This design was run with a modified .lib file in place of the original IHP SG13G2 PDK's. Gate delays, capacitances and power were changed (see the excerpt below), so these are not the results of the original IHP SG13G2. The PDK's .lef, .gds and wire RC files are unchanged.

<file path="src/rtl/seg_pkg.sv">
// Shared types and constants for the eight-digit seven-segment scan controller.
package seg_pkg;

  localparam int NUM_DIGITS = 8;

  typedef logic [2:0]            digit_idx_t;
  typedef logic [NUM_DIGITS-1:0] digit_mask_t;

  localparam logic [7:0] AN_OFF = 8'hFF;
  localparam logic [6:0] CA_OFF = 7'h7F;

  // Active-low anode pattern selecting a single digit.
  function automatic digit_mask_t digit_sel_n(input digit_idx_t idx);
    return ~(digit_mask_t'(1) << idx);
  endfunction

endpackage

</file>
<file path="src/rtl/display_decoder.sv">
// Hex nibble to seven-segment pattern, active-high: {a,b,c,d,e,f,g} in [7:1], dp in [0] (always 0).
module display_decoder (
  input  logic [3:0] hex,
  output logic [7:0] seg
);

  always_comb begin
    seg = 8'h00;
    case (hex)
      4'h0: seg = 8'b1111110_0;
      4'h1: seg = 8'b0110000_0;
      4'h2: seg = 8'b1101101_0;
      4'h3: seg = 8'b1111001_0;
      4'h4: seg = 8'b0110011_0;
      4'h5: seg = 8'b1011011_0;
      4'h6: seg = 8'b1011111_0;
      4'h7: seg = 8'b1110000_0;
      4'h8: seg = 8'b1111111_0;
      4'h9: seg = 8'b1111011_0;
      4'hA: seg = 8'b1110111_0;
      4'hB: seg = 8'b0011111_0;
      4'hC: seg = 8'b1001110_0;
      4'hD: seg = 8'b0111101_0;
      4'hE: seg = 8'b1001111_0;
      4'hF: seg = 8'b1000111_0;
      default: seg = 8'h00;
    endcase
  end

endmodule

</file>
<file path="src/rtl/seg_scan_ctrl.sv">
// Eight-digit multiplexed seven-segment scanner with frame-boundary commit and per-slot blanking.
// Optional leading-zero blanking is built when SEG_LZ_BLANK_EN is defined.
module seg_scan_ctrl
  import seg_pkg::*;
#(
  parameter int REFRESH_DIV  = 100_000,
  parameter int BLANK_CYCLES = 1_000
) (
  input  logic        clk,
  input  logic        n_rst,
  input  logic [31:0] value,
  input  logic [7:0]  dp_mask,
  input  logic [7:0]  en_mask,
  input  logic        load,
  output logic        pending,
  output logic        frame_start,
  output logic [7:0]  an,
  output logic [6:0]  ca,
  output logic        dp
);

  localparam int CNT_W = (REFRESH_DIV > 1) ? $clog2(REFRESH_DIV) : 1;
  localparam logic [CNT_W-1:0] CNT_LAST  = CNT_W'(REFRESH_DIV - 1);
  localparam logic [CNT_W-1:0] BLANK_END = CNT_W'(BLANK_CYCLES);

  logic [CNT_W-1:0] cnt_q, cnt_d;
  digit_idx_t       idx_q, idx_d;
  logic [31:0]      pend_value_q, pend_value_d, show_value_q, show_value_d;
  digit_mask_t      pend_dp_q, pend_dp_d, show_dp_q, show_dp_d;
  digit_mask_t      pend_en_q, pend_en_d, show_en_q, show_en_d;
  logic             pending_q, pending_d;
  logic             frame_start_q, frame_start_d;
  logic [7:0]       an_q, an_d;
  logic [6:0]       ca_q, ca_d;
  logic             dp_q, dp_d;

  logic        tick, wrap, slot_lit;
  logic [3:0]  nibble;
  logic [7:0]  seg;
  logic        dec_dp_unused;
  digit_mask_t lz_blank;

  assign nibble = show_value_q[4*idx_q +: 4];

  display_decoder u_dec (
    .hex (nibble),
    .seg (seg)
  );

  assign dec_dp_unused = seg[0];

  // A digit is a leading zero when it and every digit to its left are zero; digit 0 always shows.
  always_comb begin
    lz_blank = '0;
`ifdef SEG_LZ_BLANK_EN
    begin
      logic nz_left;
      nz_left = 1'b0;
      for (int i = NUM_DIGITS - 1; i >= 1; i--) begin
        nz_left     = nz_left | (show_value_q[4*i +: 4] != 4'h0);
        lz_blank[i] = ~nz_left;
      end
    end
`endif
  end

  always_comb begin
    tick = (cnt_q == CNT_LAST);
    wrap = tick && (idx_q == digit_idx_t'(NUM_DIGITS - 1));

    cnt_d = tick ? '0 : cnt_q + CNT_W'(1);
    idx_d = tick ? idx_q + digit_idx_t'(1) : idx_q;

    show_value_d = show_value_q;
    show_dp_d    = show_dp_q;
    show_en_d    = show_en_q;
    if (wrap && pending_q) begin
      show_value_d = pend_value_q;
      show_dp_d    = pend_dp_q;
      show_en_d    = pend_en_q;
    end

    // A load on the wrap edge lands behind the commit, so it stays pending for a full frame.
    pend_value_d = pend_value_q;
    pend_dp_d    = pend_dp_q;
    pend_en_d    = pend_en_q;
    pending_d    = pending_q;
    if (load) begin
      pend_value_d = value;
      pend_dp_d    = dp_mask;
      pend_en_d    = en_mask;
      pending_d    = 1'b1;
    end else if (wrap) begin
      pending_d    = 1'b0;
    end

    slot_lit      = (cnt_q >= BLANK_END) && show_en_q[idx_q] && !lz_blank[idx_q];
    an_d          = slot_lit ? digit_sel_n(idx_q) : AN_OFF;
    ca_d          = ~seg[7:1];
    dp_d          = ~show_dp_q[idx_q];
    frame_start_d = wrap;
  end

  always_ff @(posedge clk) begin
    if (!n_rst) begin
      cnt_q         <= '0;
      idx_q         <= '0;
      pend_value_q  <= '0;
      pend_dp_q     <= '0;
      pend_en_q     <= '0;
      pending_q     <= 1'b0;
      show_value_q  <= '0;
      show_dp_q     <= '0;
      show_en_q     <= '0;
      frame_start_q <= 1'b0;
      an_q          <= AN_OFF;
      ca_q          <= CA_OFF;
      dp_q          <= 1'b1;
    end else begin
      cnt_q         <= cnt_d;
      idx_q         <= idx_d;
      pend_value_q  <= pend_value_d;
      pend_dp_q     <= pend_dp_d;
      pend_en_q     <= pend_en_d;
      pending_q     <= pending_d;
      show_value_q  <= show_value_d;
      show_dp_q     <= show_dp_d;
      show_en_q     <= show_en_d;
      frame_start_q <= frame_start_d;
      an_q          <= an_d;
      ca_q          <= ca_d;
      dp_q          <= dp_d;
    end
  end

  assign pending     = pending_q;
  assign frame_start = frame_start_q;
  assign an          = an_q;
  assign ca          = ca_q;
  assign dp          = dp_q;

endmodule

</file>
<file path="config.mk">
export PLATFORM = ihp-sg13g2
export DESIGN_NAME = seg_scan_ctrl
export DESIGN_NICKNAME = d
export VERILOG_FILES = /design/src/rtl/seg_pkg.sv /design/src/rtl/display_decoder.sv /design/src/rtl/seg_scan_ctrl.sv
export SDC_FILE = /design/constraint.sdc
export NUM_CORES = 1
export LEC_CHECK = 0
export BUFFER_PORTS_ARGS = -buffer_cell sg13g2_buf_2
export CAP_MARGIN = 20
export CORE_MARGIN = 24
export CORE_UTILIZATION = 38
export CTS_CLUSTER_SIZE = 8
export DETAILED_ROUTE_END_ITERATION = 12
export LIB_FILES = /design/modified/sg13g2_stdcell_typ_1p20V_25C.lib
export PLACE_DENSITY = 0.68
export SYNTH_ARGS = -nofsm -noshare
export SYNTH_HDL_FRONTEND = slang
export SYNTH_HIERARCHICAL = 1
export SYNTH_SLANG_ARGS = --single-unit
</file>
<file path="constraint.sdc">
create_clock -name clk -period 1.1 [get_ports clk]
set_input_delay 0.055 -clock clk [delete_from_list [all_inputs] [get_ports clk]]
set_output_delay 0.055 -clock clk [all_outputs]
set_load 0.03 [all_outputs]
</file>
<file path="ihp-sg13g2_excerpts/config.mk">
# From ihp-sg13g2/config.mk (excerpt)
# A value set with ?= is a default, which the design's own settings replace.
export DONT_USE_CELLS += \
sg13g2_lgcp_1 \
sg13g2_sighold \
sg13g2_slgcp_1 \
sg13g2_dfrbp_2
export IO_PLACER_V ?= Metal2
export IO_PLACER_H ?= Metal3
export CORE_MARGIN ?= 17.5
export PLACE_DENSITY ?= 0.65
export MIN_ROUTING_LAYER    ?= Metal2
export MAX_ROUTING_LAYER    ?= Metal5
</file>
<file path="ihp-sg13g2_excerpts/tech.lef">
# From ihp-sg13g2/lef/sg13g2_tech.lef (excerpt)
LAYER Metal2
  TYPE ROUTING ;
  DIRECTION VERTICAL ;
  PITCH 0.48 ;
  WIDTH 0.20 ;
END Metal2
LAYER Metal3
  TYPE ROUTING ;
  DIRECTION HORIZONTAL ;
  PITCH 0.42 ;
  WIDTH 0.20 ;
END Metal3
LAYER Metal4
  TYPE ROUTING ;
  DIRECTION VERTICAL ;
  PITCH 0.48 ;
  WIDTH 0.20 ;
END Metal4
LAYER Metal5
  TYPE ROUTING ;
  DIRECTION HORIZONTAL ;
  PITCH 0.42 ;
  WIDTH 0.20 ;
END Metal5
# From ihp-sg13g2/lef/sg13g2_stdcell.lef (excerpt)
SITE CoreSite
  CLASS CORE ;
  SIZE 0.48 BY 3.78 ;
END CoreSite
</file>
<file path="ihp-sg13g2_excerpts/setRC.tcl">
# From ihp-sg13g2/setRC.tcl (excerpt)
# kohm/um and pF/um, for estimates until the routed wires are extracted.
set_layer_rc -layer Metal2 -resistance 2.53519E-03 -capacitance 1.69121E-04
set_layer_rc -layer Metal3 -resistance 1.54329E-03 -capacitance 1.82832E-04
set_layer_rc -layer Metal4 -resistance 6.31424E-04 -capacitance 1.66454E-04
set_layer_rc -layer Metal5 -resistance 6.84051E-04 -capacitance 8.57431E-05
set_wire_rc -signal -resistance 2.07259E-03 -capacitance 1.73072E-04
set_wire_rc -clock -resistance 2.48603E-03 -capacitance 1.44812E-04
</file>
<file path="ihp-sg13g2_excerpts/modified/cells.lib">
/* Modified .lib (not the original IHP SG13G2 values) */
/* An excerpt, not the whole library; the values are the modified ones that the flow read. Cells:
   for some kinds of gate, the type with the most instances after synthesis of run 1. It also covers
   part of the worst setup path after layout of run 1. Some of that path's arcs have their delay
   table, with only the index points near the path's slews and loads. Further tables are examples,
   with their first few index points only. Other cells, attributes and tables are omitted. */
/* /design/modified/sg13g2_stdcell_typ_1p20V_25C.lib (modified) */
library (sg13g2_stdcell_typ_1p20V_25C) {
  delay_model : table_lookup;
  capacitive_load_unit (1,pf);
  leakage_power_unit : "1pW";
  time_unit : "1ns";
  voltage_unit : "1V";
  nom_voltage : 1.2;
  power_lut_template (POWER_7x7ds1) {
    variable_1 : input_transition_time;
    variable_2 : total_output_net_capacitance;
  }
  lu_table_template (TIMING_DELAY_7x7ds1) {
    variable_1 : input_net_transition;
    variable_2 : total_output_net_capacitance;
  }
  power_lut_template (passive_POWER_7x1ds1) {
    variable_1 : input_transition_time;
  }
  cell (sg13g2_a21oi_1) {
    area : 9.072;
    cell_leakage_power : 74.41;
    pin (Y) {
      direction : "output";
      function : "!((A1*A2)+B1)";
      timing () {
        related_pin : "A1";
        timing_sense : negative_unate;
        timing_type : combinational;
        cell_fall (TIMING_DELAY_7x7ds1) {
          index_1 ("0.0186, 0.0966, 0.174");
          index_2 ("0.001, 0.0234, 0.039");
          values ( \
            "0.0331692, 0.112793, 0.166575", \
            "0.0576514, 0.148081, 0.202348", \
            "0.0729677, 0.179118, 0.236405" \
          );
        }
      }
      internal_power () {
        related_pin : "B1";
        rise_power (POWER_7x7ds1) {
          index_1 ("0.0186, 0.0966");
          index_2 ("0.001, 0.0234");
          values ( \
            "0.00257959, 0.00309428", \
            "0.00251122, 0.00280801" \
          );
        }
      }
    }
    pin (A1) {
      direction : "input";
      capacitance : 0.00319476;
      rise_capacitance : 0.00316508;
      fall_capacitance : 0.00322444;
    }
    pin (A2) {
      direction : "input";
      capacitance : 0.00323246;
      rise_capacitance : 0.00328157;
      fall_capacitance : 0.00318335;
    }
    pin (B1) {
      direction : "input";
      capacitance : 0.00305099;
      rise_capacitance : 0.00312573;
      fall_capacitance : 0.00297626;
    }
  }
  cell (sg13g2_and2_1) {
    area : 9.072;
    cell_leakage_power : 167.884;
    pin (X) {
      direction : "output";
      function : "(A*B)";
    }
    pin (A) {
      direction : "input";
      capacitance : 0.00287309;
      rise_capacitance : 0.00287514;
      fall_capacitance : 0.00287104;
    }
    pin (B) {
      direction : "input";
      capacitance : 0.00286582;
      rise_capacitance : 0.00292613;
      fall_capacitance : 0.0028055;
    }
  }
  cell (sg13g2_and4_1) {
    area : 14.5152;
    pin (X) {
      direction : "output";
      function : "(A*B*C*D)";
      timing () {
        related_pin : "C";
        timing_sense : positive_unate;
        timing_type : combinational;
        cell_rise (TIMING_DELAY_7x7ds1) {
          index_1 ("0.0966, 0.174");
          index_2 ("0.001, 0.0234");
          values ( \
            "0.127908, 0.193041", \
            "0.144738, 0.210766" \
          );
        }
      }
    }
    pin (A) {
      direction : "input";
      capacitance : 0.00267784;
      rise_capacitance : 0.00266273;
      fall_capacitance : 0.00269295;
    }
    pin (B) {
      direction : "input";
      capacitance : 0.00282024;
      rise_capacitance : 0.00285919;
      fall_capacitance : 0.00278128;
    }
    pin (C) {
      direction : "input";
      capacitance : 0.00281504;
      rise_capacitance : 0.00286452;
      fall_capacitance : 0.00276557;
    }
    pin (D) {
      direction : "input";
      capacitance : 0.00282404;
      rise_capacitance : 0.00288418;
      fall_capacitance : 0.00276389;
    }
  }
  cell (sg13g2_buf_1) {
    area : 7.2576;
    cell_leakage_power : 107.007;
    pin (X) {
      direction : "output";
      function : "A";
      timing () {
        related_pin : "A";
        timing_sense : positive_unate;
        timing_type : combinational;
        cell_rise (TIMING_DELAY_7x7ds1) {
          index_1 ("0.0186, 0.0966");
          index_2 ("0.039, 0.0648, 0.108");
          values ( \
            "0.0921568, 0.133875, 0.203562", \
            "0.111867, 0.15352, 0.223314" \
          );
        }
        cell_fall (TIMING_DELAY_7x7ds1) {
          index_1 ("0.0186, 0.0966, 0.174, 0.3294");
          index_2 ("0.0234, 0.039, 0.0648, 0.108");
          values ( \
            "0.0625768, 0.0828089, 0.116097, 0.171765", \
            "0.0824389, 0.102709, 0.136024, 0.191699", \
            "0.0948091, 0.115143, 0.148547, 0.204198", \
            "0.112862, 0.13314, 0.166581, 0.222251" \
          );
        }
      }
    }
    pin (A) {
      direction : "input";
      capacitance : 0.0028066;
      rise_capacitance : 0.00284299;
      fall_capacitance : 0.00277022;
    }
  }
  cell (sg13g2_dfrbpq_1) {
    area : 48.9888;
    cell_leakage_power : 484.99;
    pin (Q) {
      direction : "output";
      function : "IQ";
      timing () {
        related_pin : "CLK";
        timing_sense : non_unate;
        timing_type : rising_edge;
        cell_rise (TIMING_DELAY_7x7ds1) {
          index_1 ("0.0186, 0.0966");
          index_2 ("0.001, 0.0234");
          values ( \
            "0.104729, 0.148443", \
            "0.129902, 0.174" \
          );
        }
      }
    }
    pin (CLK) {
      direction : "input";
      capacitance : 0.00307434;
      rise_capacitance : 0.00329598;
      fall_capacitance : 0.00281577;
      internal_power () {
        rise_power (passive_POWER_7x1ds1) {
          index_1 ("0.0186, 0.0966, 0.174");
          values ( \
            "0.0108259, 0.0104473, 0.0104732" \
          );
        }
      }
    }
    pin (D) {
      direction : "input";
      capacitance : 0.00157578;
      rise_capacitance : 0.00156458;
      fall_capacitance : 0.00158699;
    }
    pin (RESET_B) {
      direction : "input";
      capacitance : 0.00564619;
      rise_capacitance : 0.00565721;
      fall_capacitance : 0.005637;
    }
    ff (IQ,IQN) {
      clear : "RESET_B'";
      clocked_on : "CLK";
      next_state : "D";
    }
  }
  cell (sg13g2_inv_1) {
    area : 5.4432;
    cell_leakage_power : 70.5636;
    pin (Y) {
      direction : "output";
      function : "!(A)";
      timing () {
        related_pin : "A";
        timing_sense : negative_unate;
        timing_type : combinational;
        cell_rise (TIMING_DELAY_7x7ds1) {
          index_1 ("0.0186, 0.0966, 0.174");
          index_2 ("0.001, 0.0234");
          values ( \
            "0.0164518, 0.0679175", \
            "0.0318667, 0.101903", \
            "0.0395674, 0.128824" \
          );
        }
      }
    }
    pin (A) {
      direction : "input";
      capacitance : 0.0030395;
      rise_capacitance : 0.00309435;
      fall_capacitance : 0.00298465;
    }
  }
  cell (sg13g2_mux4_1) {
    area : 38.1024;
    cell_leakage_power : 265.036;
    pin (X) {
      direction : "output";
      function : "(A0*(!S0*!S1))+(A1*(S0*!S1))+(A2*(!S0*S1))+(A3*(S0*S1))";
      timing () {
        related_pin : "A0";
        timing_sense : positive_unate;
        timing_type : combinational;
        cell_rise (TIMING_DELAY_7x7ds1) {
          index_1 ("0.0186, 0.0966, 0.174");
          index_2 ("0.001, 0.0234, 0.039");
          values ( \
            "0.0921203, 0.145507, 0.175635", \
            "0.114199, 0.167676, 0.197815", \
            "0.132662, 0.186775, 0.216928" \
          );
        }
      }
    }
    pin (A0) {
      direction : "input";
      capacitance : 0.0028937;
      rise_capacitance : 0.00293892;
      fall_capacitance : 0.00284848;
    }
    pin (A1) {
      direction : "input";
      capacitance : 0.00287013;
      rise_capacitance : 0.00291257;
      fall_capacitance : 0.0028277;
    }
    pin (A2) {
      direction : "input";
      capacitance : 0.00289229;
      rise_capacitance : 0.00293571;
      fall_capacitance : 0.00284887;
    }
    pin (A3) {
      direction : "input";
      capacitance : 0.00295652;
      rise_capacitance : 0.00299873;
      fall_capacitance : 0.00291431;
    }
    pin (S0) {
      direction : "input";
      capacitance : 0.00857873;
      rise_capacitance : 0.0102239;
      fall_capacitance : 0.00693358;
    }
    pin (S1) {
      direction : "input";
      capacitance : 0.00521877;
      rise_capacitance : 0.00527623;
      fall_capacitance : 0.00516131;
    }
  }
  cell (sg13g2_nand2_1) {
    area : 7.2576;
    cell_leakage_power : 56.8719;
    pin (Y) {
      direction : "output";
      function : "!(A*B)";
    }
    pin (A) {
      direction : "input";
      capacitance : 0.0034054;
      rise_capacitance : 0.00345462;
      fall_capacitance : 0.00335618;
    }
    pin (B) {
      direction : "input";
      capacitance : 0.00351418;
      rise_capacitance : 0.00365332;
      fall_capacitance : 0.00337504;
    }
  }
  cell (sg13g2_nand4_1) {
    area : 10.8864;
    pin (Y) {
      direction : "output";
      function : "!(A*B*C*D)";
      timing () {
        related_pin : "A";
        timing_sense : negative_unate;
        timing_type : combinational;
        cell_fall (TIMING_DELAY_7x7ds1) {
          index_1 ("0.0186, 0.0966, 0.174");
          index_2 ("0.001, 0.0234");
          values ( \
            "0.0399995, 0.165347", \
            "0.0582987, 0.188651", \
            "0.0711921, 0.211921" \
          );
        }
      }
    }
    pin (A) {
      direction : "input";
      capacitance : 0.00338782;
      rise_capacitance : 0.00342491;
      fall_capacitance : 0.0033507;
    }
    pin (B) {
      direction : "input";
      capacitance : 0.0035522;
      rise_capacitance : 0.00366624;
      fall_capacitance : 0.00343815;
    }
    pin (C) {
      direction : "input";
      capacitance : 0.0035743;
      rise_capacitance : 0.00370334;
      fall_capacitance : 0.00344527;
    }
    pin (D) {
      direction : "input";
      capacitance : 0.00353922;
      rise_capacitance : 0.0036831;
      fall_capacitance : 0.00339536;
    }
  }
  cell (sg13g2_nor2_1) {
    area : 7.2576;
    cell_leakage_power : 63.8511;
    pin (Y) {
      direction : "output";
      function : "!(A+B)";
      timing () {
        related_pin : "A";
        timing_sense : negative_unate;
        timing_type : combinational;
        cell_rise (TIMING_DELAY_7x7ds1) {
          index_1 ("0.0186, 0.0966, 0.174");
          index_2 ("0.001, 0.0234, 0.039");
          values ( \
            "0.0327194, 0.134875, 0.204903", \
            "0.0511763, 0.159151, 0.229414", \
            "0.061205, 0.180333, 0.251492" \
          );
        }
      }
    }
    pin (A) {
      direction : "input";
      capacitance : 0.00316231;
      rise_capacitance : 0.00313267;
      fall_capacitance : 0.00319195;
    }
    pin (B) {
      direction : "input";
      capacitance : 0.00303582;
      rise_capacitance : 0.00311248;
      fall_capacitance : 0.00295915;
    }
  }
  cell (sg13g2_o21ai_1) {
    area : 9.072;
    cell_leakage_power : 110.177;
    pin (Y) {
      direction : "output";
      function : "!((A1+A2)*B1)";
      timing () {
        related_pin : "A2";
        timing_sense : negative_unate;
        timing_type : combinational;
        cell_rise (TIMING_DELAY_7x7ds1) {
          index_1 ("0.0186, 0.0966");
          index_2 ("0.001, 0.0234");
          values ( \
            "0.0426932, 0.157946", \
            "0.0641651, 0.183954" \
          );
        }
      }
      internal_power () {
        related_pin : "B1";
        rise_power (POWER_7x7ds1) {
          index_1 ("0.0186, 0.0966");
          index_2 ("0.001, 0.0234");
          values ( \
            "0.00260647, 0.00339688", \
            "0.00237043, 0.00303362" \
          );
        }
      }
    }
    pin (A1) {
      direction : "input";
      capacitance : 0.00445045;
      rise_capacitance : 0.00457272;
      fall_capacitance : 0.00432817;
    }
    pin (A2) {
      direction : "input";
      capacitance : 0.00440959;
      rise_capacitance : 0.00465635;
      fall_capacitance : 0.00416283;
    }
    pin (B1) {
      direction : "input";
      capacitance : 0.00423671;
      rise_capacitance : 0.0043555;
      fall_capacitance : 0.00411792;
    }
  }
  cell (sg13g2_or3_1) {
    area : 12.7008;
    cell_leakage_power : 137.773;
    pin (X) {
      direction : "output";
      function : "(A+B+C)";
      timing () {
        related_pin : "A";
        timing_sense : positive_unate;
        timing_type : combinational;
        cell_rise (TIMING_DELAY_7x7ds1) {
          index_1 ("0.0186, 0.0966, 0.174");
          index_2 ("0.001, 0.0234, 0.039");
          values ( \
            "0.0406705, 0.0832841, 0.110821", \
            "0.0664285, 0.109291, 0.136803", \
            "0.0839406, 0.127491, 0.154979" \
          );
        }
      }
    }
    pin (A) {
      direction : "input";
      capacitance : 0.00316496;
      rise_capacitance : 0.00317787;
      fall_capacitance : 0.00315207;
    }
    pin (B) {
      direction : "input";
      capacitance : 0.00308371;
      rise_capacitance : 0.00312854;
      fall_capacitance : 0.00303887;
    }
    pin (C) {
      direction : "input";
      capacitance : 0.00293176;
      rise_capacitance : 0.00304926;
      fall_capacitance : 0.00281427;
    }
  }
  cell (sg13g2_tiehi) {
    area : 7.2576;
    cell_leakage_power : 50.5175;
    pin (L_HI) {
      direction : "output";
      function : "1";
    }
  }
  cell (sg13g2_xor2_1) {
    area : 14.5152;
    cell_leakage_power : 120.131;
    pin (X) {
      direction : "output";
      function : "(A^B)";
      timing () {
        related_pin : "A";
        timing_sense : non_unate;
        timing_type : combinational;
        cell_rise (TIMING_DELAY_7x7ds1) {
          index_1 ("0.0186, 0.0966");
          index_2 ("0.001, 0.0234");
          values ( \
            "0.0328867, 0.106774", \
            "0.0489102, 0.12531" \
          );
        }
      }
    }
    pin (A) {
      direction : "input";
      capacitance : 0.00712413;
      rise_capacitance : 0.00720893;
      fall_capacitance : 0.00703933;
    }
    pin (B) {
      direction : "input";
      capacitance : 0.00636816;
      rise_capacitance : 0.00646879;
      fall_capacitance : 0.00626752;
    }
  }
}
</file>
Results with the modified .lib:
== After elaboration in Yosys (flattened, before gate mapping) ==
Memory sizes are Yosys's and may differ from the RTL's. A register that Yosys moved wholly into a read port is not among the register bits.
Cells that the tools add are included.
Storage, ports and cells
  flip-flop bits (word level): 134
  bits in read-only memories: 120
  input port bits: 51
  output and inout bits: 18
  word-level logic and storage cells: 44
  memories kept: 2
Memory list
  (name not given): words 16, bits a word 7, rd ports 1, clocked after Yosys merged registers in 0, wr ports 0, line display_decoder.sv:9  | case (hex)
  (name not given): words 8, bits a word 1, rd ports 1, clocked after Yosys merged registers in 1, wr ports 0, line seg_scan_ctrl.sv:97  | slot_lit = (cnt_q >= BLANK_END) && show_en_q[idx_q] && !lz_blank[idx_q];
Cells by class
  add/subtract/negate cells: 2
  magnitude comparators: 2
  equal/unequal tests: 2
  shifts and indexed selects: 2
  muxes and demuxes: 9
  bitwise gates (word level): 4
  reduce and logical (&&, ||, !) cells: 8
Operators with widths (number)
  32-bit by 6-bit indexed part select with 4-bit output: 1
  17-bit by 1-bit adder with 17-bit output (second input constant): 1
  17-bit equality test (second input constant): 1
  17-bit by 10-bit >= comparator with 1-bit output (second input constant): 1
  8-bit inverter: 1
  1-bit by 3-bit left shift with 8-bit output (first input constant): 1
  7-bit inverter: 1
  1-bit binary-select mux with 3-bit select: 2
  3-bit two-way mux: 2
  1-bit two-way mux: 5
  1-bit logical AND: 4
  3-bit by 4-bit less-than comparator with 1-bit output (second input constant): 1
  3-bit by 1-bit adder with 3-bit output (second input constant): 1
  3-bit equality test (second input constant): 1
  1-bit inverter: 2
  2-bit AND reduction: 1
  2-bit nonzero test: 1
  2-bit OR reduction: 1
  1-bit zero test: 1

== Depth between registers and ports, before layout ==
Gate-level depths: netlist of run 1.
  word-level depth: 5
  depth in mapped cells: 9
  gate-level depth less buffers: 6

== Cells and area by module ==
The synthesis of run 1 kept the hierarchy.
Modules (own cells, without submodules)
  seg_scan_ctrl: instances 1, cells an instance 631, area each 11588.6 sq um, seq. area each 6564.5 sq um
  display_decoder: instances 1, cells an instance 38, area each 384.7 sq um, seq. area each 0.0 sq um

== Worst setup path after synthesis of run 1 ==
OpenSTA, ideal clock, no wires.
  path type: flip-flop to flip-flop
  start point: register idx_q[0]
  end point: register ca_q[6] (netlist: ca[6])
  setup time: 0.080 ns
  data arrival time: 0.896 ns
  data required time: 1.020 ns
  slack: 0.123 ns
  stages on the path, launching flop included: 9
  path buffers: 2
  clock period less this slack: 0.977 ns
  cells stage by stage: dfrbpq_1 -> buf_4 -> buf_1 -> mux4_1 -> mux2_1 -> nand2_1 -> nor2_1 -> a221oi_1 -> nand2_1
Between the ends
  cells in the longest elaborated chain, start to end: 3
RTL lines
  start: declaration: line seg_scan_ctrl.sv:27  | digit_idx_t idx_q, idx_d;
  start signal: assignment: line seg_scan_ctrl.sv:121  | idx_q <= idx_d;
  32-bit by 6-bit indexed part select with 4-bit output: line seg_scan_ctrl.sv:43  | assign nibble = show_value_q[4*idx_q +: 4];
  named net nibble[3]: line seg_scan_ctrl.sv:38  | logic [3:0] nibble;
  memory 16 x 7 bit
  named net seg[7]: line seg_scan_ctrl.sv:39  | logic [7:0] seg;
  7-bit inverter: line seg_scan_ctrl.sv:99  | ca_d = ~seg[7:1];
  end signal: assignment: line seg_scan_ctrl.sv:117  | ca_q <= CA_OFF;
  end signal: assignment: line seg_scan_ctrl.sv:131  | ca_q <= ca_d;
  end: declaration: line seg_scan_ctrl.sv:34  | logic [6:0] ca_q, ca_d;
The timed path passes the listed nets, and every way through them passes these cells.
A chain may end at the register's enable or synchronous reset.

== Worst setup path after layout of run 1 ==
  start point: register idx_q[0]
  end point: register show_value_q[5]
Between the ends
  cells in the longest elaborated chain, start to end: 3
RTL lines
  3-bit equality test: line seg_scan_ctrl.sv:69  | wrap = tick && (idx_q == digit_idx_t'(NUM_DIGITS - 1));
  1-bit logical AND: line seg_scan_ctrl.sv:69
  1-bit logical AND: line seg_scan_ctrl.sv:77  | if (wrap && pending_q) begin
  end signal: assignment: line seg_scan_ctrl.sv:126  | show_value_q <= show_value_d;
  end: declaration: line seg_scan_ctrl.sv:28  | logic [31:0] pend_value_q, pend_value_d, show_value_q, show_value_d;
No other way between the ends.

== The excerpt's cells in the synthesized netlist of run 1 ==
Instances and area
  dfrbpq_1: number 134, area 6564.5 sq um
  a21oi_1: number 105, area 952.6 sq um
  nand2_1: number 63, area 457.2 sq um
  nand4_1: number 62, area 675.0 sq um
  o21ai_1: number 56, area 508.0 sq um
  buf_1: number 39, area 283.0 sq um
  nor2_1: number 17, area 123.4 sq um
  and2_1: number 12, area 108.9 sq um
  mux4_1: number 10, area 381.0 sq um
  xor2_1: number 9, area 130.6 sq um
  inv_1: number 6, area 32.7 sq um
  and4_1: number 4, area 58.1 sq um
  or3_1: number 2, area 25.4 sq um
  tiehi: number 1, area 7.3 sq um
  types not in the excerpt (21): number 149, area 1665.6 sq um
  all cells: number 669, area 11973.2 sq um

== Cell delays on the worst setup path of the routed design of run 1 ==
Loads are pin plus wire capacitance. Wire resistance can move a delay away from a plain table lookup.
Start of the path
  path type: flip-flop to flip-flop
  launch clock arrival: 0.2202 ns
Arc by arc
  dfrbpq_1: arc CLK->Q, edges rise->rise, input wire delay 0.0000 ns, input slew 0.0133 ns, load capacitance 0.0096 pF, arc delay 0.1198 ns
  buf_1: arc A->X, edges rise->rise, input wire delay 0.0000 ns, input slew 0.0326 ns, load capacitance 0.0526 pF, arc delay 0.1173 ns
  and4_1: arc C->X, edges rise->rise, input wire delay 0.0003 ns, input slew 0.1267 ns, load capacitance 0.0140 pF, arc delay 0.1724 ns
  nand4_1: arc A->Y, edges rise->fall, input wire delay 0.0001 ns, input slew 0.0624 ns, load capacitance 0.0110 pF, arc delay 0.1076 ns
  buf_1: arc A->X, edges fall->fall, input wire delay 0.0002 ns, input slew 0.1083 ns, load capacitance 0.0293 pF, arc delay 0.0918 ns
  buf_1: arc A->X, edges fall->fall, input wire delay 0.0004 ns, input slew 0.0564 ns, load capacitance 0.0464 pF, arc delay 0.1015 ns
  o21ai_1: arc A2->Y, edges fall->rise, input wire delay 0.0007 ns, input slew 0.0860 ns, load capacitance 0.0088 pF, arc delay 0.1027 ns
  a21oi_1: arc A1->Y, edges rise->fall, input wire delay 0.0001 ns, input slew 0.0908 ns, load capacitance 0.0046 pF, arc delay 0.0702 ns
End of the path
  data arrival time: 1.1053 ns
  data required time: 1.2284 ns
  slack: 0.1230 ns

Results with the modified .lib:
==> impl_results.md, run 1 <==
- Critical Path Source: idx_q[0]
- Global-route wire length before repair: between 30,000 and 40,000 µm
- Slew @ Worst Pin: 0.2392 ns
- DP Worst Slack: around 0.17 ns
- Setup Total Neg Slack: 0 ns
- Maxcap violations: 0
- LEAKAGE: around 900 nW
- DR vias/cell: about 5.6
- Ports: 69
- Root Buffer: buf_8
- Critical hold path startpoint: load
- Row Count: 46
- Via count: between 5,000 and 6,000
- Final WS setup: 0.1230 ns
- Die width: roughly 230 µm
- Reg2reg start: idx_q[0]
- Initial antenna violation count: 0
- Final Hold Viols: 0
- Core area: ~0.031 mm²
- Synthesized area per cell: approximately 18 µm²
- I/O Buffers: 68
- Die H: roughly 230 µm
- Crit-path cells: buf_1 -> and4_1 -> nand4_1 -> buf_1 -> buf_1 -> o21ai_1 -> a21oi_1
- CP startpoint kind: flip-flop
- DP Area: between 0.01 and 0.015 mm²
- Clock Skews: ~0.019 ns
- Num CTS Buffers: ~50
- Clock transition at path regs: ~0.01 ns
- Gates resized, CTS repair: 0
- Critical Path Sink Type: flip-flop
- TAP cells: 0
- Critical path's most frequent cell: buf_1
- Finish-stage setup viols: 0
- Post-Synthesis Cells: roughly 670
- Antenna diodes: 0
- Period minus WS final: 0.9770 ns
- CP Class: reg2reg
- GRT overflow: 0
- Largest net degree at the start of global routing: 17
- # H-tree levels: 5
- Ys Warns: 4
- Global Route Usage Sum: 0.06118
- Hold Path Depth: 3
- Placed Cells: roughly 900
- Max-slew headroom: 0.9046
- Failing checks: fanout limit
- Hold WS: 0.03015 ns
- CP max FO: 8
- Achievable frequency: between 1000 and 1500 MHz
- CP Data Required Time: roughly 1.2 ns
- Layout cell share with drive strength beyond 1: 0.1499
- Worst path max stage delay: between 0.15 and 0.2 ns
- Worst-Skew Late Latency: 0.23 ns
- Slowest CP cell: and4_1
- RePlAce Congestion: slightly below 0.5
- TritonCTS Sinks: about 130
- RSZ-0062 raised after global routing: no
- RR Endpoint: show_value_q[5]
- Outcome: complete, but fails checks
- WL per Instance: about 23 µm
- DR pass1 iterations: 4
- Post-route insts no fill: ~1,000
- Vias in the first global route: between 5,000 and 6,000
- Slew Viols, Final: 0
- Final #Nets: around 1,000
- PD cells: between 800 and 900 mW/mm²
- Worst Hold Class: in2reg
- Final ANT Viol Nets: 0
- Synth Cell Area: about 0.012 mm²
- Part of the cycle the worst path needs: 0.8882
- Max rail drop VDD: between 8 and 9 mV
- Drt initial violations: between 200 and 300
- R2R cell count: 7
- Final wirelength: ~23,000 µm
- R2R setup slack: between 0.1 and 0.15 ns
- Area Growth Syn to Fin: 33.68%
- Max-fanout violation count: 1
- Die ar.: roughly 0.05 mm²
- Final Instance Area: between 0.015 and 0.02 mm²
- Arr. time, crit path: 1.11 ns
- Hpwl dp: 16,970 µm
- Hold EP: pend_value_q[27]
- Initial Utilization: 0.3883
- DRC viols: 0
- TritonCTS clock tree: built
- Clk buf depth: 3
sequential cells by signal (all words and copies together), names as in the netlist:
signal,count
pending,1
show_en_q,8
cnt_q,17
pend_value_q,32
frame_start,1
pend_dp_q,8
show_value_q,32
dp,1
ca,7
show_dp_q,8
pend_en_q,8
idx_q,3
an,8
through the flow:
| step | utilization | power, mW |
|---|---|---|
| 2_1_floorplan | - | 6.886 |
| 3_3_place_gp | 0.4420 | 7.018 |
| 3_5_place_dp | 0.4420 | 7.023 |
| 6_report | 0.5191 | 13.83 |
| 4_1_cts | 0.5186 | 13.89 |
| 5_1_grt | 0.5191 | 14.21 |
repair_timing:
action / 4_1_cts / 5_1_grt
hold buffers: 49 / 0
setup buffers: 0 / 2
endpoints found under the setup margin: 0 / 2
hold endpoints to repair: 51 / 0
routing by layer:
layer	track usage	vias to the layer above	routed length [µm]	part of all wire
Metal1	-	3008	-	-
Metal2	0.1583	2476	12780	0.56
Metal3	0.09340	78	9634	0.42
Metal4	0	4	506	0.022
Metal5	0	-	48	0.0021
power by group:
part | internal, mW | switching, mW
Sequential | 6.56 | 0.0497
Combinational | 0.278 | 0.233
Clock | 4.71 | 2.01
Total | 11.5 | 2.29
cell usage in the layout (no fill, tap or decap), types with 3 or more instances in the layout:
cell type / n
a21oi_1: 105
and2_1: 12
and3_1: 4
and4_1: 4
buf_1: 88
buf_16: 16
buf_2: 81
buf_4: 3
buf_8: 35
dfrbpq_1: 134
dlygate4sd3_1: 49
inv_1: 6
mux2_1: 7
mux4_1: 10
nand2_1: 63
nand2b_1: 52
nand3_1: 9
nand4_1: 62
nor2_1: 17
nor2_2: 10
nor2b_1: 8
nor3_1: 9
o21ai_1: 56
tiehi: 134
xnor2_1: 4
xor2_1: 9
worst max path at each step:
stage                        to  depth (start not counted)
2_1_floorplan             ca[6]                          8
3_3_place_gp    show_value_q[5]                          7
3_5_place_dp   show_value_q[14]                          7
4_1_cts         show_value_q[5]                          7
5_1_grt         show_value_q[5]                          7
6_report        show_value_q[5]                          7
area by class of cell:
class | instances | area, µm²
Clock buffer | 55 | 1559
Fill cell | 1723 | 14810
Inverter | 6 | 32.66
Multi-Input combinational cell | 455 | 4648
Sequential cell | 134 | 6565
Tie cell | 134 | 972.5
Timing Repair Buffer | 217 | 2210
worst max-delay path: cells and delay by family (launching register included):
family          cells  cell delay (ns)
flops               1             0.12
compound gates      2             0.17
buf+inv             3             0.31
simple gates        2             0.28
(Power assumes the default switching activity.)
==> run 2, diff against run 1 <==
--- a/config.mk
+++ b/config.mk
@@ -7,12 +7,13 @@
 export LEC_CHECK = 0
 export BUFFER_PORTS_ARGS = -buffer_cell sg13g2_buf_2
 export CAP_MARGIN = 20
-export CORE_MARGIN = 24
+export CELL_PAD_IN_SITES_DETAIL_PLACEMENT = 1
+export CELL_PAD_IN_SITES_GLOBAL_PLACEMENT = 2
 export CORE_UTILIZATION = 38
 export CTS_CLUSTER_SIZE = 8
 export DETAILED_ROUTE_END_ITERATION = 12
 export LIB_FILES = /design/modified/sg13g2_stdcell_typ_1p20V_25C.lib
-export PLACE_DENSITY = 0.68
+export PLACE_DENSITY = 0.88
 export SYNTH_ARGS = -nofsm -noshare
 export SYNTH_HDL_FRONTEND = slang
 export SYNTH_HIERARCHICAL = 1
Results with the modified .lib:
==> run 2 against run 1 <==
Effect of this change: the flow still finishes with violations (fanout limit); via count rose by 1.2%; non-clock buffer count rose by 3; clock power rose by 0.9%.
==> impl_results.md, run 2 (synthesized netlist as in run 1, its figures left out) <==
- Achievable frequency: slightly above 1000 MHz
- CP max FO: 8
- Worst Hold Class: in2reg
- Initial antenna violation count: 0
- CP Class: reg2reg
- Final Hold Viols: 0
- Max rail drop VDD: around 14 mV
- CP Data Required Time: 1.22 ns
- TritonCTS clock tree: built
- Num CTS Buffers: 49
- DR pass1 iterations: 4
- Largest net degree at the start of global routing: 17
- Reg2reg start: idx_q[2]
- Ports: 69
- Max-slew headroom: 0.9076
- Die H: between 200 and 250 µm
- Critical Path Sink Type: flip-flop
- Global Route Usage Sum: 0.07515
- RSZ-0062 raised after global routing: no
- PD cells: around 870 mW/mm²
- Row Count: 46
- Hpwl dp: 17,730 µm
- # H-tree levels: 5
- CP endpoint: show_value_q[9]
- Max-fanout violation count: 1
- TAP cells: 0
- Period minus WS final: approximately 0.98 ns
- Finish-stage setup viols: 0
- Regs by FF count: pend_value_q (32), show_value_q (32), cnt_q (17)
- Final wirelength: ~25,000 µm
- R2R setup slack: roughly 0.12 ns
- Commonest non-fill, non-tap cell in the layout: tiehi
- Die width: 212.4 µm
- Layout cell share with drive strength beyond 1: 0.1554
- Root Buffer: buf_8
- Final ANT Viol Nets: 0
- Slew Viols, Final: 0
- Area Growth Syn to Fin: 34.30%
- Final WS setup: between 0.1 and 0.15 ns
- WL per Instance: roughly 25 µm
- R2R cell count: 7
- CP startpoint kind: flip-flop
- DRC viols: 0
- Clock Skews: about 0.022 ns
- DR vias/cell: around 5.6
- GRT overflow: 0
- Core area: about 0.03 mm²
- Worst-Skew Late Latency: ~0.23 ns
- Part of the cycle the worst path needs: 0.8864
- Clock transition at path regs: around 0.010 ns
- Setup Total Neg Slack: 0 ns
- Failing checks: fanout limit
- Clk buf depth: 3
- Arr. time, crit path: ~1.1 ns
- Global-route wire length before repair: approximately 40,000 µm
- Maxcap violations: 0
- Drt initial violations: roughly 180
- Final #Nets: 1,051
- Die ar.: between 0.04 and 0.05 mm²
- TritonCTS Sinks: between 100 and 150
- Slew @ Worst Pin: between 0.2 and 0.25 ns
- Via count: approximately 5,600
- Critical Path Source: idx_q[2]
- DP Worst Slack: 0.09433 ns
- RR Endpoint: show_value_q[9]
- Outcome: complete, but fails checks
- Antenna diodes: 0
- Vias in the first global route: between 6,000 and 7,000
- RePlAce Congestion: approximately 0.50
- I/O Buffers: between 60 and 70
- Most frequent cells in the layout: tiehi (134), dfrbpq_1 (133), a21oi_1 (105)
- Initial Utilization: 0.3883
- LEAKAGE: between 800 and 900 nW
run 2: cell type report:
class | instances | area (µm²)
clock buffer | 55 | 1559
fill | 1999 | 14740
inverter | 6 | 32.66
multi-input combinational | 455 | 4648
sequential | 134 | 6566
tie | 134 | 972.5
timing repair buffer | 220 | 2283
run 2: per-stage QoR:
step,util,power [mW],instance area (µm²),hold WS [ns],cells
floorplan,-,6.886,12920,0.1309,800
global placement,0.4431,7.021,13650,0.1723,896
detailed placement,0.4431,7.030,13650,0.1737,896
CTS,0.5202,13.95,16020,0.02365,1001
global route,0.5215,14.28,16060,0.1018,1004
finish,0.5215,13.91,16060,0.1567,1004
run 2: critical path: stages (launching register included):
cell and delay [ns]:
dfrbpq_1 0.18, and4_1 0.17, buf_2 0.09, buf_1 0.08, buf_2 0.08, buf_1 0.09, nand4_1 0.10, a21oi_1 0.09
run 2: report_power, final:
group	switching, mW	internal (mW)
Sequential	0.0479	6.56
Combinational	0.242	0.285
Clock	2.07	4.71
run 2: metal layers:
| metal | global-route usage | routed length [µm] |
|---|---|---|
| Metal4 | 0 | 505 |
| Metal5 | 0 | 0 |
| Metal2 | 0.1928 | 13690 |
| Metal3 | 0.1158 | 10660 |
run 2: worst min-delay path by stage:
| stage | start | depth (start not counted) | slack [ns] | endpoint |
|---|---|---|---|---|
| 6_report | value[27] | 4 | 0.16 | pend_value_q[27] |
| 2_1_floorplan | dp_mask[0] | 2 | 0.13 | pend_dp_q[0] |
| 5_1_grt | value[27] | 4 | 0.10 | pend_value_q[27] |
| 3_3_place_gp | value[27] | 3 | 0.17 | pend_value_q[27] |
| 3_5_place_dp | en_mask[5] | 3 | 0.17 | pend_en_q[5] |
| 4_1_cts | load | 3 | 0.02 | pend_value_q[18] |
run 2: repair_timing:
item / 4_1_cts / 5_1_grt
hold buffers: 50 / 1
resized for setup: 0 / 2
endpoints found under the setup margin: 0 / 5
hold endpoints to repair: 51 / 2
setup buffers: 0 / 2
==> run 3, diff against run 2 <==
--- a/config.mk
+++ b/config.mk
@@ -6,10 +6,10 @@
 export NUM_CORES = 1
 export LEC_CHECK = 0
 export BUFFER_PORTS_ARGS = -buffer_cell sg13g2_buf_2
-export CAP_MARGIN = 20
 export CELL_PAD_IN_SITES_DETAIL_PLACEMENT = 1
 export CELL_PAD_IN_SITES_GLOBAL_PLACEMENT = 2
 export CORE_UTILIZATION = 38
+export CTS_BUF_LIST = sg13g2_buf_8
 export CTS_CLUSTER_SIZE = 8
 export DETAILED_ROUTE_END_ITERATION = 12
 export LIB_FILES = /design/modified/sg13g2_stdcell_typ_1p20V_25C.lib
Results with the modified .lib:
==> run 3 against run 2 <==
Effect of this change: the run still ends with fanout limit unresolved; maximum frequency shrank 4.0%; total power shrank 10%; clock power shrank 21%; sequential power is essentially flat; first-iteration DRC count grew 10%; routed wire length shrank 2.1%; die area is the same; via count shrank 2.4%; flip-flop and latch count is the same; cell count shrank 0.90%; non-clock buffer count shrank 9; critical path type unchanged; largest cell class unchanged; highest routed layer unchanged.
==> impl_results.md, run 3 (synthesized netlist as in run 1, its figures left out) <==
- Outcome: complete, but fails checks
- Failing checks: fanout limit
- Metal3 wire length: approximately 10,000 µm
- RSZ-0062 raised after global routing: no
- Final #Nets: between 1,000 and 1,500
- Row Count: between 40 and 50
- Worst path max stage delay: 0.19 ns
- Hpwl dp: between 15,000 and 20,000 µm
- Root Buffer: buf_8
- Final wirelength: around 24,000 µm
- Global Route Usage Sum: 0.07371
- Area taken by multi-input logic gates: 0.004648 mm²
- Gates resized, CTS repair: 0
- Crit-path leading delay family: buffers and inverters
- Setup Total Neg Slack: 0 ns
- Largest net degree at the start of global routing: 17
- I/O Buffers: 68
- LEAKAGE: around 840 nW
- Finish-stage setup viols: 0
- Maxcap violations: 0
- Tot Pwr: approximately 12 mW
- Reg2reg start: idx_q[1]
- Final ANT Viol Nets: 0
- Most frequent cells in the layout: dfrbpq_1 (134), tiehi (134), a21oi_1 (105)
- Max rail drop VDD: a little over 9 mV
- Drt initial violations: between 150 and 200
- Antenna diodes: 0
- Final Hold Viols: 0
- Core area: 0.03080 mm²
- PD cells: between 800 and 900 mW/mm²
- Worst Hold Class: in2reg
- # H-tree levels: 5
- Slowest CP cell: dfrbpq_1
- Via count: 5,497
- Initial Utilization: 0.3883
- DRC viols: 0
- Num CTS Buffers: roughly 50
- DR vias/cell: 5.525
- Vias in the first global route: a little over 6,000
- CP Data Required Time: between 1 and 1.5 ns
- Final core area utilization: 0.5050
- Wl on Metal2: around 14,000 µm
- Metal4 routed WL: about 210 µm
- Arr. time, crit path: between 1 and 1.5 ns
- Slew Viols, Final: 0
- Final WS setup: ~0.085 ns
- Clock transition at path regs: 0.01 ns
- RePlAce Congestion: approximately 0.50
- Critical hold path startpoint: en_mask[1]
- Period minus WS final: just over 1 ns
- Layout cell share with drive strength beyond 1: 0.1487
- Slew @ Worst Pin: approximately 0.23 ns
- Regs by FF count: pend_value_q (32), show_value_q (32), cnt_q (17)
- Die ar.: around 0.045 mm²
- DP Worst Slack: 0.09433 ns
- TritonCTS Sinks: 134
- Clk buf depth: 3
- Die H: roughly 210 µm
- Max-slew headroom: 0.9063
- Storage element area: 0.006565 mm²
- TritonCTS clock tree: built
- Part of the cycle the worst path needs: 0.9230
- Filler cells: approximately 2,100
- DR pass1 iterations: 4
- WL per Instance: around 24 µm
- CP startpoint kind: flip-flop
- CP bufs+invs: 3
- Global-route wire length before repair: around 39,000 µm
- Critical Path Source: idx_q[1]
- Worst-Skew Late Latency: 0.17 ns
- Critical Path Sink Type: flip-flop
- TAP cells: 0
- Ports: 69
- Crit-path cells: buf_2 -> buf_8 -> mux4_1 -> mux2_1 -> buf_1 -> nor2b_1 -> nor3_1 -> a221oi_1 -> nand2_1
- Achievable frequency: ~980 MHz
- Die width: 212.4 µm
- Area Growth Syn to Fin: 30.06%
- CP max FO: 8
- Max-fanout violation count: 1
- Initial antenna violation count: 0
- Clock Skews: 0.003773 ns
- GRT overflow: 0
- CP Class: reg2reg
run 3: what timing repair did:
item                                   4_1_cts  5_1_grt
endpoints found under the hold margin       43        1
setup buffers                                0        0
hold buffers                                43        1
run 3: final timing paths:
check	depth (start not counted)	slack (ns)	endpoint
max	9	0.08	ca[1]
min	3	0.01	pend_en_q[1]
min reg2reg	2	0.21	pend_value_q[22]
max reg2reg	9	0.08	ca[1]
run 3: worst register-to-register path: stages (launching register included):
cell      delay, ns
dfrbpq_1       0.19
buf_2          0.11
buf_8          0.05
mux4_1         0.10
mux2_1         0.14
buf_1          0.09
nor2b_1        0.06
nor3_1         0.04
a221oi_1       0.09
nand2_1        0.05
run 3: area by class of cell:
| cell class | instances | area share |
|---|---|---|
| clock buffer | 49 | 0.07431 |
| clock inverter | 6 | 0.002100 |
| inverter | 6 | 0.002100 |
| multi-input combinational | 455 | 0.2989 |
| sequential | 134 | 0.4221 |
| tie | 134 | 0.06253 |
| timing repair buffer | 211 | 0.1380 |
run 3: layer usage:
metal,vias up,share of wire,global-route usage
Metal2,2462,0.56,0.1876
Metal5,-,0,0
Metal3,46,0.43,0.1147
Metal4,0,0.0088,0
Metal1,2989,-,-
run 3: stage by stage:
stage               area, µm²  instances  hold WS (ns)
global placement        13650        896        0.1723
finish                  15550        995       0.01192
CTS                     15540        994   0.000003483
global route            15550        995      0.001965
floorplan               12920        800        0.1309
detailed placement      13650        896        0.1737
run 3: report_power, final:
part	switching (mW)	internal (mW)
Combinational	0.236	0.271
Clock	1.82	3.52
Sequential	0.0485	6.56
Total	2.11	10.3
